**src/rtl/shift_seq_pkg.sv**
```systemverilog
// Shared types for the EBOX shift sequencer.
// Step encodings, select enums and count helpers.
package shift_seq_pkg;

  localparam int MAX_STEPS = 4;

  localparam logic [1:0] SH_SHIFT = 2'b00;
  localparam logic [1:0] SH_AR    = 2'b01;

  typedef enum logic [1:0] {
    OP_LSH  = 2'b00,
    OP_ROT  = 2'b01,
    OP_LSHC = 2'b10,
    OP_ROTC = 2'b11
  } shop_t;

  typedef enum logic [2:0] {
    AR_HOLD = 3'd0,
    AR_SH   = 3'd1,
    AR_ARX  = 3'd2,
    AR_BR   = 3'd3,
    AR_ZERO = 3'd4
  } ar_sel_t;

  typedef enum logic [2:0] {
    ARX_HOLD = 3'd0,
    ARX_SH   = 3'd1,
    ARX_AR   = 3'd2,
    ARX_BR   = 3'd3,
    ARX_ZERO = 3'd4
  } arx_sel_t;

  typedef enum logic [1:0] {
    S_IDLE = 2'd0,
    S_STEP = 2'd1,
    S_DONE = 2'd2
  } state_t;

  typedef struct packed {
    logic [5:0] sc;
    ar_sel_t    ar_sel;
    arx_sel_t   arx_sel;
    logic       br_load;
  } step_t;

  localparam step_t STEP_IDLE = '{
    sc:      6'd0,
    ar_sel:  AR_HOLD,
    arx_sel: ARX_HOLD,
    br_load: 1'b0
  };

  function automatic step_t mk_step(
    input logic [5:0] sc,
    input ar_sel_t    a,
    input arx_sel_t   x,
    input logic       br
  );
    step_t s;
    s.sc      = sc;
    s.ar_sel  = a;
    s.arx_sel = x;
    s.br_load = br;
    return s;
  endfunction

  // The funnel output is needed whenever any load (incl. BR) takes SH.
  function automatic logic [1:0] func_of(input step_t s);
    if (s.ar_sel == AR_SH || s.arx_sel == ARX_SH || s.br_load)
      return SH_SHIFT;
    return SH_AR;
  endfunction

  // n is at most 256, so three subtract stages reach n mod 36.
  function automatic logic [8:0] mod36(input logic [8:0] v);
    logic [8:0] t;
    t = v;
    if (t >= 9'd144) t = t - 9'd144;
    if (t >= 9'd72)  t = t - 9'd72;
    if (t >= 9'd36)  t = t - 9'd36;
    return t;
  endfunction

  function automatic logic [8:0] mod72(input logic [8:0] v);
    logic [8:0] t;
    t = v;
    if (t >= 9'd144) t = t - 9'd144;
    if (t >= 9'd72)  t = t - 9'd72;
    return t;
  endfunction

endpackage

```
**src/rtl/shift_count_reduce.sv**
```systemverilog
// Count reduction for the shift sequencer.
// Maps op and count to a step list of up to four cycles.
module shift_count_reduce
  import shift_seq_pkg::*;
(
  input  shop_t                       op,
  input  logic [8:0]                  count,
  output logic [2:0]                  m,
  output step_t [MAX_STEPS-1:0]       steps
);

  logic       neg;
  logic [8:0] n;
  logic [8:0] r36;
  logic [8:0] r72;
  logic [5:0] rot_r;
  logic [6:0] rc;
  logic       rc_hi;
  logic [6:0] rc_lo;
  logic [5:0] k;
  logic [5:0] n6;

  assign neg = count[8];
  assign n   = neg ? (~count + 9'd1) : count;
  assign n6  = n[5:0];
  assign r36 = mod36(n);
  assign r72 = mod72(n);
  assign k   = 6'(n - 9'd36);

  assign rot_r = (neg && r36 != 9'd0) ? 6'(9'd36 - r36)
                                      : r36[5:0];
  assign rc    = (neg && r72 != 9'd0) ? 7'(9'd72 - r72)
                                      : r72[6:0];
  assign rc_hi = rc >= 7'd36;
  assign rc_lo = rc_hi ? rc - 7'd36 : rc;

  // Build the step list by appending entries in issue order.
  always_comb begin
    m     = 3'd0;
    steps = {MAX_STEPS{STEP_IDLE}};
    unique case (op)
      OP_LSH: begin
        if (n >= 9'd36) begin
          steps[0] = mk_step(6'd0, AR_ZERO, ARX_HOLD, 1'b0);
          m = 3'd1;
        end else if (n != 9'd0) begin
          if (!neg) begin
            steps[0] = mk_step(6'd0, AR_HOLD, ARX_ZERO, 1'b0);
            steps[1] = mk_step(n6, AR_SH, ARX_HOLD, 1'b0);
          end else begin
            steps[0] = mk_step(6'd0, AR_ZERO, ARX_AR, 1'b0);
            steps[1] = mk_step(6'd36 - n6, AR_SH, ARX_HOLD, 1'b0);
          end
          m = 3'd2;
        end
      end
      OP_ROT: begin
        if (rot_r != 6'd0) begin
          steps[0] = mk_step(6'd0, AR_HOLD, ARX_AR, 1'b0);
          steps[1] = mk_step(rot_r, AR_SH, ARX_HOLD, 1'b0);
          m = 3'd2;
        end
      end
      OP_ROTC: begin
        if (rc_hi) begin
          steps[m[1:0]] = mk_step(6'd0, AR_ARX, ARX_AR, 1'b0);
          m = m + 3'd1;
        end
        if (rc_lo != 7'd0) begin
          steps[m[1:0]] = mk_step(rc_lo[5:0], AR_HOLD, ARX_HOLD, 1'b1);
          m = m + 3'd1;
          steps[m[1:0]] = mk_step(6'd0, AR_ARX, ARX_AR, 1'b0);
          m = m + 3'd1;
          steps[m[1:0]] = mk_step(rc_lo[5:0], AR_BR, ARX_SH, 1'b0);
          m = m + 3'd1;
        end
      end
      OP_LSHC: begin
        if (n >= 9'd72) begin
          steps[0] = mk_step(6'd0, AR_ZERO, ARX_ZERO, 1'b0);
          m = 3'd1;
        end else if (n >= 9'd36) begin
          if (!neg) begin
            steps[0] = mk_step(6'd0, AR_ARX, ARX_ZERO, 1'b0);
            steps[1] = mk_step(k, AR_SH, ARX_HOLD, 1'b0);
          end else begin
            steps[0] = mk_step(6'd0, AR_ZERO, ARX_AR, 1'b0);
            steps[1] = mk_step(6'd36 - k, AR_HOLD, ARX_SH, 1'b0);
          end
          m = (k != 6'd0) ? 3'd2 : 3'd1;
        end else if (n != 9'd0) begin
          if (!neg) begin
            steps[0] = mk_step(n6, AR_HOLD, ARX_HOLD, 1'b1);
            steps[1] = mk_step(6'd0, AR_ARX, ARX_ZERO, 1'b0);
            steps[2] = mk_step(n6, AR_BR, ARX_SH, 1'b0);
          end else begin
            steps[0] = mk_step(6'd36 - n6, AR_HOLD, ARX_HOLD, 1'b1);
            steps[1] = mk_step(6'd0, AR_ZERO, ARX_AR, 1'b0);
            steps[2] = mk_step(6'd36 - n6, AR_SH, ARX_BR, 1'b0);
          end
          m = 3'd3;
        end
      end
      default: m = 3'd0;
    endcase
  end

endmodule

```
**src/rtl/shift_seq.sv**
```systemverilog
// EBOX funnel shift sequencer top.
// Buffers the reduced step list at start and plays it out.
module shift_seq
  import shift_seq_pkg::*;
(
  input  logic       clk,
  input  logic       reset,
  input  logic       start,
  input  logic [1:0] op,
  input  logic [8:0] count,
  output logic       busy,
  output logic       done,
  output logic [1:0] sh_func,
  output logic [5:0] sc,
  output logic [2:0] ar_sel,
  output logic [2:0] arx_sel,
  output logic       br_load
);

  state_t                 state;
  state_t                 state_n;
  logic [1:0]             idx;
  logic [1:0]             idx_n;
  logic [2:0]             m_q;
  step_t [MAX_STEPS-1:0]  sbuf;
  logic [2:0]             red_m;
  step_t [MAX_STEPS-1:0]  red_steps;
  step_t                  out_n;
  logic                   busy_n;
  logic                   done_n;

  shift_count_reduce u_reduce (
    .op    (shop_t'(op)),
    .count (count),
    .m     (red_m),
    .steps (red_steps)
  );

  // Next state and next registered output values.
  always_comb begin
    state_n = state;
    idx_n   = idx;
    out_n   = STEP_IDLE;
    busy_n  = 1'b0;
    done_n  = 1'b0;
    unique case (state)
      S_IDLE: begin
        if (start) begin
          busy_n = 1'b1;
          idx_n  = 2'd0;
          if (red_m == 3'd0) begin
            state_n = S_DONE;
            done_n  = 1'b1;
          end else begin
            state_n = S_STEP;
            out_n   = red_steps[0];
          end
        end
      end
      S_STEP: begin
        busy_n = 1'b1;
        if ({1'b0, idx} + 3'd1 < m_q) begin
          idx_n = idx + 2'd1;
          out_n = sbuf[idx + 2'd1];
        end else begin
          state_n = S_DONE;
          done_n  = 1'b1;
        end
      end
      S_DONE: state_n = S_IDLE;
      default: state_n = S_IDLE;
    endcase
  end

  // State register and step index.
  always_ff @(posedge clk) begin
    if (reset) begin
      state <= S_IDLE;
      idx   <= 2'd0;
    end else begin
      state <= state_n;
      idx   <= idx_n;
    end
  end

  // Capture the step list when an operation is accepted.
  always_ff @(posedge clk) begin
    if (state == S_IDLE && start) begin
      sbuf <= red_steps;
      m_q  <= red_m;
    end
  end

  // Registered outputs toward the AR/ARX/BR load muxes.
  always_ff @(posedge clk) begin
    if (reset) begin
      busy    <= 1'b0;
      done    <= 1'b0;
      sh_func <= SH_AR;
      sc      <= 6'd0;
      ar_sel  <= AR_HOLD;
      arx_sel <= ARX_HOLD;
      br_load <= 1'b0;
    end else begin
      busy    <= busy_n;
      done    <= done_n;
      sh_func <= func_of(out_n);
      sc      <= out_n.sc;
      ar_sel  <= out_n.ar_sel;
      arx_sel <= out_n.arx_sel;
      br_load <= out_n.br_load;
    end
  end

endmodule

```
**config.mk**
```make
export PLATFORM = ihp-sg13g2
export DESIGN_NAME = shift_seq
export DESIGN_NICKNAME = d
export VERILOG_FILES = /design/src/rtl/shift_seq_pkg.sv /design/src/rtl/shift_count_reduce.sv /design/src/rtl/shift_seq.sv
export SDC_FILE = /design/constraint.sdc
export NUM_CORES = 1
export LEC_CHECK = 0
export ABC_AREA = 1
export BUFFER_PORTS_ARGS = -buffer_cell sg13g2_buf_2
export CORE_ASPECT_RATIO = 0.75
export CORE_UTILIZATION = 45
export CTS_CLUSTER_DIAMETER = 50
export DETAILED_ROUTE_END_ITERATION = 12
export GPL_ROUTABILITY_DRIVEN = 0
export HOLD_SLACK_MARGIN = 0.06
export MAX_ROUTING_LAYER = Metal4
export PLACE_DENSITY = 0.63
export SYNTH_ARGS = -nofsm -noshare
export SYNTH_HDL_FRONTEND = slang
export SYNTH_SLANG_ARGS = --single-unit
```
**constraint.sdc**
```tcl
create_clock -name clk -period 2.5 [get_ports clk]
set_input_delay 0.375 -clock clk [delete_from_list [all_inputs] [get_ports clk]]
set_output_delay 0.375 -clock clk [all_outputs]
set_load 0.01 [all_outputs]
```
==> run_results.csv, run 1 <==
group,metric,value,unit
run_status,status,"finished with violations",
cells_and_area,area_growth,37.5,%
power_and_ir_drop,p_leak,373,nW
drt,ant_nets,0,
power_and_ir_drop,power_density,383,nW/um2
floorplanning,rows,27,
synth,yosys.area_share.simple,25.0,%
setup_path,crit_path_end_kind,"flop",
setup_path,timing.reg2reg.setup_slack,0.77,ns
cts,clock-sinks,63,
cts,path_clk_slew,0.03,ns
cells_and_area,nNetsFinal,740,
cts,hold_buffers,0,
cells_and_area,diodes,0,
setup_path,cpPeakStageDelay,0.17,ns
global_route,grt_pass1_wl,23200,um
drt,drc,0,
synth,yosys_warnings,1,
sta,skew,0.00595,ns
setup_path,r2r_start,"idx[0]$_SDFFE_PP0P_",
setup_path,r2r-end,"sh_func[0]$_SDFF_PP1_",
floorplanning,die_width,177,um
synth,yosys.area.top_type,"dfrbpq_1",
floorplanning,dieArea,25200,um2
sta,finalHoldViolCount,0,
synth,synth_compound_area_share,18.3,%
setup_path,cp.required,2.65,ns
cells_and_area,fin_area,9420,um2
sta,setup_violations,33,
global_route,antenna_found_initial,0,
synth,synth_cells,505,
setup_path,critPathLaunch,"count[2]",
cells_and_area,stdcell_count,725,
flow_run,max_cap_viol_count,0,
synth,yosysTopAreaCellShare,45.1,%
setup_path,path_common_cell,"nand2_2",
placement,dpl_cell_area,8180,um2
setup_path,path_max_fanout,4,
drt,vias,3874,
cts,clk_latency,0.29,ns
cts,cts_tree,"done",
sta,post-route-min-period,2.60,ns
drt,drt_wl_total,14600,um
sta,layout_setup_ws,-0.104,ns
synth,synth.distinct_cells,28,
power_and_ir_drop,peakVddDrop,8130,uV
placement,port-buffer-count,29,
global_route,metal2_usage,18.6,%
global_route,grt-ovfl-total,0,
cells_and_area,drive_above_1_share,17.2,%
synth,ys_seq_area_share,45.1,%
setup_path,crit_path_start_kind,"primary input",
cells_and_area,n_fill_cell,773,
placement,dp_cells,679,
cts,clockBufferDepth,2,
global_route,grtUsagemetal3,13.7,%
setup_path,critPathSlowestCell,"xnor2_1",
setup_path,worst_ep_arrival_time,2.76,ns
synth,postSynthAreaPerCell,13.6,um2
sta,rsz0062_at_grt,"true",
cts,cts_max_level,4,
sta,drv_fanout,1,
sta,maxSlewHeadroom,85.7,%
synth,synthMuxAreaShare,0.795,%
setup_path,crit_path_end,"sbuf[17]$_DFFE_PP_",
cells_and_area,fin_util,65.0,%
floorplanning,taps,0,
global_route,grt_use_metal4,0.0182,%
sta,fmax,384,MHz
floorplanning,io_pins,31,
floorplanning,die_h,142,um
sta,fin_hold_ws,0.286,ns
setup_path,path_class,"in -> reg",
global_route,grt_pass1_vias,3895,
synth,synth_comb_area_leader,"simple AND/OR/NAND/NOR gates",
floorplanning,core,14500,um2
min_path,hp-start,"reset",
placement,dpl.hpwl,11300,um
global_route,grt_max_degree,17,
synth,synthesis.area,6850,um2
drt,firstDrtPassIters,6,
synth,synth.area.top_cells,"dfrbpq_1 45%, nand2_1 6.9%, o21ai_1 6.8%",
cts,cts_buffers,17,
sta,min_period_over_period,104,%
sta,setup_tns,-1.46,ns
cts,cts-root-buf,"buf_8",
run_status,violations,"fanout limit, setup timing",
synth,synth-seq-cells,63,
min_path,min_path_type,"in -> reg",
drt,routedWlPerCell,20.2,um
synth,synth_xor_area_share,2.54,%
global_route,globalRoute.busiestLayer,"Metal2",
floorplanning,floorplan.initialDensity,47.2,%
global_route,grt_usage,11.1,%
sta,worst_pin_slew,0.357,ns
drt,vias_per_cell,5.34,
sta,maxSlewViolCount,0,
drt,drt_first_iter_violations,227,
setup_path,worstRegToRegCells,14,
## critical path: cells and delay by family
family | cells | cell delay (ns)
xor+xnor | 2 | 0.30
buf+inv | 8 | 0.59
simple gates | 15 | 1.18
compound gates | 3 | 0.28
## where the power goes
part,total [W],switching (W),internal [W]
Clock,0.00131,0.000358,0.000956
Sequential,0.00163,0.0000530,0.00158
Combinational,0.000660,0.000384,0.000276
Total,0.00361,0.000795,0.00281
## kinds of logic (layout without fill, tap and decap cells)
| group | Yosys count | in the layout |
|---|---|---|
| AO/OA/AOI/OAI | 127 | 127 |
| XOR/XNOR | 12 | 12 |
| buffers and inverters | 94 | 252 |
| flip-flops | 63 | 63 |
| multiplexers | 3 | 3 |
| other | 2 | 64 |
| AND/OR/NAND/NOR | 204 | 204 |
## per-stage QoR
stage | setup slack [ns] | total power [W]
after floorplan | -0.0250 | 0.00200
after global placement | -0.309 | 0.00220
after detailed placement | -0.344 | 0.00221
after CTS | -0.0151 | 0.00357
after global routing | -0.327 | 0.00376
final | -0.104 | 0.00361
## area by class of cell
cell class	count	area, um2	share of cell area (%)
tie	64	464	4.93
clock buffer	17	749	7.95
inverter	76	432	4.58
timing repair buffer	158	1340	14.3
clock inverter	1	5.44	0.0578
sequential	63	3090	32.8
multi-input combinational	346	3340	35.5
## cell usage after synthesis
| cell | instances |
|---|---|
| tiehi | 1 |
| dfrbpq_1 | 63 |
| nand4_1 | 2 |
| nand2_1 | 65 |
| o21ai_1 | 51 |
| buf_2 | 1 |
| xnor2_1 | 12 |
| a21o_1 | 16 |
| nand3b_1 | 2 |
| and2_1 | 3 |
| nor2b_2 | 4 |
| nor2_2 | 8 |
| nor4_1 | 1 |
| tielo | 1 |
| nand2_2 | 19 |
| nor3_1 | 10 |
| nand3_1 | 27 |
| buf_1 | 17 |
| or2_1 | 2 |
| inv_1 | 74 |
| a22oi_1 | 23 |
| inv_2 | 2 |
| nand2b_1 | 7 |
| a21oi_1 | 36 |
| a221oi_1 | 1 |
| nor2b_1 | 2 |
| mux2_1 | 3 |
| nor2_1 | 52 |
## metal layers
layer	vias up	wire [um]
Metal5	-	0
Metal4	0	388
Metal3	75	6770
Metal2	1727	7460
Metal1	2072	-
## flip-flops by register name (all words and copies together) (netlist names)
name and flops:
busy 1, state 2, idx 2, m_q 3
ar_sel 3, arx_sel 3, sbuf 40, sh_func 1
br_load 1, done 1, sc 6
## worst min path at each step
stage                                        end  slack [ns]  depth (start not counted)
after floorplan           sbuf[48]$_SDFFCE_PN0P_        0.27                          2
after global placement    sbuf[49]$_SDFFCE_PN0P_        0.28                          2
after detailed placement  sbuf[49]$_SDFFCE_PN0P_        0.29                          2
after CTS                   ar_sel[1]$_SDFF_PP0_        0.27                          2
after global routing        ar_sel[1]$_SDFF_PP0_        0.28                          2
final                         br_load$_SDFF_PP0_        0.29                          2
## cell usage in the layout (no fill, tap or decap), drive strengths merged
cell,n
nand3,27
o21ai,51
nor2b,6
buf,175
mux2,3
tiehi,63
a21oi,36
a21o,16
and2,3
dfrbpq,63
tielo,1
nor4,1
nand3b,2
xnor2,12
inv,77
nor3,10
or2,2
nor2,60
nand4,2
a22oi,23
nand2b,7
a221oi,1
nand2,84
## repair_timing
action                                  in CTS  in global routing
endpoints found under the setup margin      10                 51
setup buffers                               19                 24
pin swaps                                   11                 32
resized for setup                           10                 41
Note: power is estimated with default switching activity, not from simulation.
==> run 2: changes to the inputs <==
CORE_UTILIZATION = 28   (was 45)
PLACE_DENSITY = not set   (was 0.63)
PLACE_DENSITY_LB_ADDON = 0.2   (was not set)
==> run_results.csv, run 2 (synthesis results as in run 1) <==
group,metric,value,unit
setup_path,r2r_start,"idx[0]$_SDFFE_PP0P_",
cts,cts_buffers,17,
floorplanning,die_width,216,um
run_status,violations,"fanout limit, setup timing",
floorplanning,core,23800,um2
cts,path_clk_slew,0.03,ns
flow_run,max_cap_viol_count,0,
power_and_ir_drop,switching_power,0.000823,W
sta,skew,0.00961,ns
floorplanning,taps,0,
min_path,min_path_type,"in -> reg",
min_path,hold_end,"arx_sel[1]$_SDFF_PP0_",
power_and_ir_drop,pwr-share-seq,44.4,%
global_route,antenna_found_initial,0,
setup_path,worstRegToRegCells,13,
cells_and_area,multi_input_comb_area,3420,um2
drt,drt_first_iter_violations,195,
cts,clockBufferDepth,2,
drt,vias_per_cell,5.22,
setup_path,cp.required,2.67,ns
sta,maxSlewHeadroom,88.5,%
cells_and_area,area_growth,42.0,%
drt,firstDrtPassIters,4,
drt,ant_nets,0,
placement,port-buffer-count,29,
cts,clock-sinks,63,
setup_path,cpPeakStageDelay,0.15,ns
setup_path,path_max_fanout,4,
power_and_ir_drop,peakVddDrop,3710,uV
floorplanning,io_pins,31,
global_route,grt_usage,8.49,%
cts,hold_buffers,0,
global_route,grt_pass1_vias,4136,
drt,drc,0,
power_and_ir_drop,power_density,377,nW/um2
drt,vias,3938,
power_and_ir_drop,netSwitchingFraction,22.4,%
min_path,whs_path_depth,2,
cells_and_area,diodes,0,
cells_and_area,n_fill_cell,1556,
cells_and_area,final_common_cell,"buf_1",
cells_and_area,reg_top3,"sbuf (40), sc (6)",
drt,routedWlPerCell,21.6,um
sta,layout_setup_ws,-0.0700,ns
sta,fin_hold_ws,0.273,ns
global_route,grt_max_degree,17,
setup_path,timing.reg2reg.setup_slack,0.79,ns
sta,rsz0062_at_grt,"true",
drt,drt_wl_total,16300,um
power_and_ir_drop,total_power,0.00367,W
placement,place_ws,-0.444,ns
cells_and_area,largest_register,"sbuf",
cts,clk_latency,0.30,ns
sta,worst_pin_slew,0.289,ns
sta,min_period_over_period,103,%
sta,fmax,389,MHz
run_status,status,"finished with violations",
sta,post-route-min-period,2.57,ns
setup_path,critPathSlowestCell,"nand3_1",
global_route,grt_pass1_wl,25600,um
floorplanning,die_h,170,um
cts,cts_max_level,4,
global_route,grt-ovfl-total,0,
power_and_ir_drop,clock_power_share,36.1,%
floorplanning,floorplan.initialDensity,28.8,%
power_and_ir_drop,intPower,0.00284,W
cts,cts-root-buf,"buf_8",
sta,drv_fanout,1,
sta,setup_violations,13,
cts,cts_tree,"done",
cells_and_area,mostFrequentLayoutCells,"139 x buf_1, 72 x inv_1, 63 x dfrbpq_1, 63 x tiehi, 51 x o21ai_1",
power_and_ir_drop,p_comb_share,19.4,%
cells_and_area,nNetsFinal,770,
cells_and_area,largest_reg_flops,40,
setup_path,path_class,"in -> reg",
setup_path,worst_ep_arrival_time,2.74,ns
setup_path,r2r-end,"sh_func[0]$_SDFF_PP1_",
placement,dpl.hpwl,12500,um
sta,finalHoldViolCount,0,
power_and_ir_drop,p_leak,926,nW
setup_path,crit_path_end_kind,"flop",
cells_and_area,seq_area,3090,um2
sta,maxSlewViolCount,0,
setup_path,path_common_cell,"nand2_2",
floorplanning,rows,35,
floorplanning,dieArea,36800,um2
setup_path,crit_path_start_kind,"primary input",
min_path,hp-start,"reset",
cells_and_area,drive_above_1_share,19.9,%
==> run 2: critical path, delay by kind of cell <==
family | cells | cell delay, ns
AND/OR/NAND/NOR | 20 | 1.57
AO/OA/AOI/OAI | 3 | 0.24
buffers and inverters | 6 | 0.56
==> run 2: final cells by class <==
| type | count | share of cell area (%) |
|---|---|---|
| clock inverter | 1 | 0.0560 |
| inverter | 76 | 4.46 |
| tie | 64 | 4.78 |
| multi-input combinational | 346 | 35.2 |
| sequential | 63 | 31.7 |
| clock buffer | 17 | 7.70 |
| timing repair buffer | 188 | 16.1 |
==> run 2: layer usage <==
| metal | up-vias | global-route usage [%] | routed length [um] |
|---|---|---|---|
| Metal3 | 59 | 11.0 | 7700 |
| Metal2 | 1742 | 13.8 | 8330 |
| Metal5 | - | - | 0 |
| Metal1 | 2137 | - | - |
| Metal4 | 0 | 0 | 288 |
==> run 2: what timing repair did <==
item	CTS	global route
pin swaps	14	31
gates resized for setup	10	62
endpoints found under the setup margin	26	51
cloned	0	0
setup buffers	35	51
==> run 2: how the worst max path moves through the flow <==
stage | start | to | slack (ns) | depth (start not counted)
after CTS | count[1] | state[0]$_SDFFE_PP0P_ | -0.03 | 31
after floorplan | count[2] | sh_func[0]$_SDFF_PP1_ | -0.02 | 25
final | count[0] | m_q[1]$_DFFE_PP_ | -0.07 | 29
after global placement | count[0] | sh_func[0]$_SDFF_PP1_ | -0.42 | 29
after global routing | count[0] | state[0]$_SDFFE_PP0P_ | -0.26 | 28
after detailed placement | count[0] | sh_func[0]$_SDFF_PP1_ | -0.44 | 28
==> run 2: through the flow <==
stage	utilization, %	TNS, ns	area (um2)	std cells
after floorplan	-	-0.0772	7300	567
after global placement	34.4	-12.59	8200	681
after detailed placement	34.4	-14.93	8200	681
after CTS	38.9	-0.193	9260	734
after global routing	40.8	-8.00	9730	755
final	40.8	-0.423	9730	755
==> run 2: power by group through the flow <==
stage	sequential (W)	combinational, W	clock (W)
after floorplan	0.00163	0.000374	0
after global placement	0.00164	0.000579	0
after detailed placement	0.00164	0.000587	0
after CTS	0.00163	0.000617	0.00135
after global routing	0.00164	0.000800	0.00141
final	0.00163	0.000713	0.00132
==> run 3: changes to the inputs <==
ABC_AREA = 0   (was 1)
==> run_results.csv, run 3 <==
group,metric,value,unit
global_route,grt_pass1_vias,5134,
cells_and_area,diodes,0,
flow_run,max_cap_viol_count,0,
placement,dpl_cell_area,9750,um2
cells_and_area,drive_above_1_share,12.3,%
global_route,grt-ovfl-total,0,
sta,worst_pin_slew,0.343,ns
cts,cts_buffers,17,
min_path,min_path_type,"in -> reg",
drt,drt_first_iter_violations,336,
cells_and_area,fin_util,38.4,%
cts,clock-sinks,63,
sta,rsz0062_at_grt,"true",
power_and_ir_drop,peakVddDrop,3020,uV
sta,setup_tns,0,ns
sta,fmax,400,MHz
synth,yosysTopAreaCellShare,37.6,%
global_route,grt_pass1_wl,32600,um
cells_and_area,reg_top3,"sbuf (40), sc (6)",
sta,skew,0.00776,ns
placement,dp_cells,786,
drt,routedWlPerCell,25.2,um
floorplanning,floorplan.initialDensity,28.9,%
sta,maxSlewViolCount,0,
setup_path,cp.required,2.66,ns
cells_and_area,largest_reg_flops,40,
floorplanning,core,28300,um2
cells_and_area,n_fill_cell,1810,
sta,setup_violations,0,
floorplanning,taps,0,
drt,vias,4790,
drt,drc,0,
setup_path,path_max_fanout,5,
floorplanning,die_h,183,um
setup_path,worst_ep_arrival_time,2.66,ns
synth,ys_seq_area_share,37.6,%
synth,synth.area.top_cells,"dfrbpq_1 38%, o21ai_1 6.4%, nand2_1 5.0%",
setup_path,cpPeakStageDelay,0.28,ns
cells_and_area,stdcell_count,821,
setup_path,crit_path_end_kind,"flop",
setup_path,critPathSlowestCell,"or4_1",
power_and_ir_drop,power_density,330,nW/um2
global_route,grt_max_degree,17,
sta,drv_fanout,1,
cells_and_area,mostFrequentLayoutCells,"147 x buf_1, 63 x dfrbpq_1, 63 x tiehi",
drt,metal4WireLength,442,um
floorplanning,die_width,233,um
cells_and_area,nNetsFinal,836,
synth,synth.distinct_cells,36,
run_status,status,"finished with violations",
cts,cts-root-buf,"buf_8",
sta,fin_hold_ws,0.272,ns
drt,vias_per_cell,5.83,
sta,maxSlewHeadroom,86.3,%
setup_path,crit_path_start_kind,"primary input",
drt,drt-metal2-wl,9100,um
synth,yosys.area.top_type,"dfrbpq_1",
floorplanning,dieArea,42600,um2
sta,finalHoldViolCount,0,
synth,synth_cells,583,
setup_path,path_class,"in -> reg",
cells_and_area,area_growth,32.7,%
cts,cts_tree,"done",
drt,metal3_length,11200,um
drt,ant_nets,0,
floorplanning,io_pins,31,
drt,firstDrtPassIters,5,
synth,synth_ff_type,"dfrbpq_1",
run_status,violations,"fanout limit",
synth,synthesis.area,8200,um2
cts,clk_latency,0.29,ns
floorplanning,rows,38,
power_and_ir_drop,p_leak,1150,nW
cells_and_area,largest_register,"sbuf",
cts,clockBufferDepth,2,
synth,yosys_warnings,1,
global_route,grt_usage,9.15,%
global_route,antenna_found_initial,0,
placement,port-buffer-count,29,
placement,dpl.hpwl,16700,um
drt,drt_wl_total,20700,um
cts,path_clk_slew,0.03,ns
synth,synth_common_cells,"63 x dfrbpq_1, 58 x o21ai_1, 57 x nand2_1, 52 x nor2_1",
synth,postSynthAreaPerCell,14.1,um2
setup_path,path_cells,"buf_16, or4_1, a221oi_1, a21o_2, a221oi_1, buf_2, a221oi_1, xnor2_1, nand4_1, buf_2, and2_1, nor4_2, buf_8, nor3_2, buf_2, a21oi_2",
cells_and_area,fin_area,10900,um2
sta,min_period_over_period,100,%
synth,synth_most_common_cell,"dfrbpq_1",
cts,cts_max_level,4,
cells_and_area,final_common_cell,"buf_1",
sta,post-route-min-period,2.50,ns
synth,synth-seq-cells,63,
==> run 3: cell families (layout without fill, tap and decap cells) <==
group	after synthesis	count (layout)	share of synthesized area (%)
mux	16	16	5.25
compound gates	167	167	21.2
xor+xnor	16	16	2.83
other cells	2	64	0.177
simple gates	230	230	24.8
buf+inv	89	265	8.08
flops	63	63	37.6
==> run 3: layer usage <==
| layer | vias to the layer above | GRT usage, % | part of all wire [%] |
|---|---|---|---|
| Metal1 | 2507 | - | - |
| Metal4 | 0 | 0.0207 | 2.1 |
| Metal5 | - | - | 0 |
| Metal2 | 2188 | 13.3 | 44 |
| Metal3 | 95 | 13.0 | 54 |
==> run 3: layout make-up <==
class                      count  area (um2)  share of cell area [%]
clock buffer                  17         749                    6.89
clock inverter                 1        5.44                  0.0500
inverter                      34         185                    1.70
multi-input combinational    429        4510                    41.4
sequential                    63        3090                    28.4
tie                           64         464                    4.27
timing repair buffer         213        1890                    17.3
==> run 3: metrics by stage <==
stage	setup slack [ns]	power (W)
after floorplan	-0.0522	0.00199
after global placement	-0.342	0.00221
after detailed placement	-0.325	0.00221
after CTS	0.0133	0.00356
after global routing	-0.110	0.00374
final	0.000587	0.00359
==> run 3: path summary, 6_finish.rpt <==
path / endpoint / start / cells past startpoint / slack (ns)
min: ar_sel[1]$_SDFF_PP0_ / reset / 2 / 0.27
max reg2reg: sh_func[0]$_SDFF_PP1_ / idx[0]$_SDFFE_PP0P_ / 8 / 0.94
max: sbuf[30]$_SDFFCE_PN0P_ / count[2] / 16 / 0.0006
min reg2reg: sbuf[47]$_SDFFCE_PN0P_ / sbuf[47]$_SDFFCE_PN0P_ / 2 / 0.29
==> run 3: power breakdown <==
part	internal (W)	switching (W)
registers	0.00154	0.0000433
clock network	0.000956	0.000378
logic	0.000298	0.000376
==> run 3: critical path, delay by kind of cell <==
| family | cells | cell delay (ns) |
|---|---|---|
| xor gates and xnor gates | 1 | 0.16 |
| buffers and inverters | 5 | 0.55 |
| AOI/OAI and AO/OA | 5 | 0.78 |
| and+or+nand+nor | 5 | 0.78 |
==> run 3: repair_timing <==
item | 4_1_cts | 5_1_grt
hold buffers | 0 | 0
resized for setup | 1 | 33
setup buffers | 1 | 17
setup endpoints to repair | 4 | 46
pin swaps | 1 | 37
cloned | 0 | 0
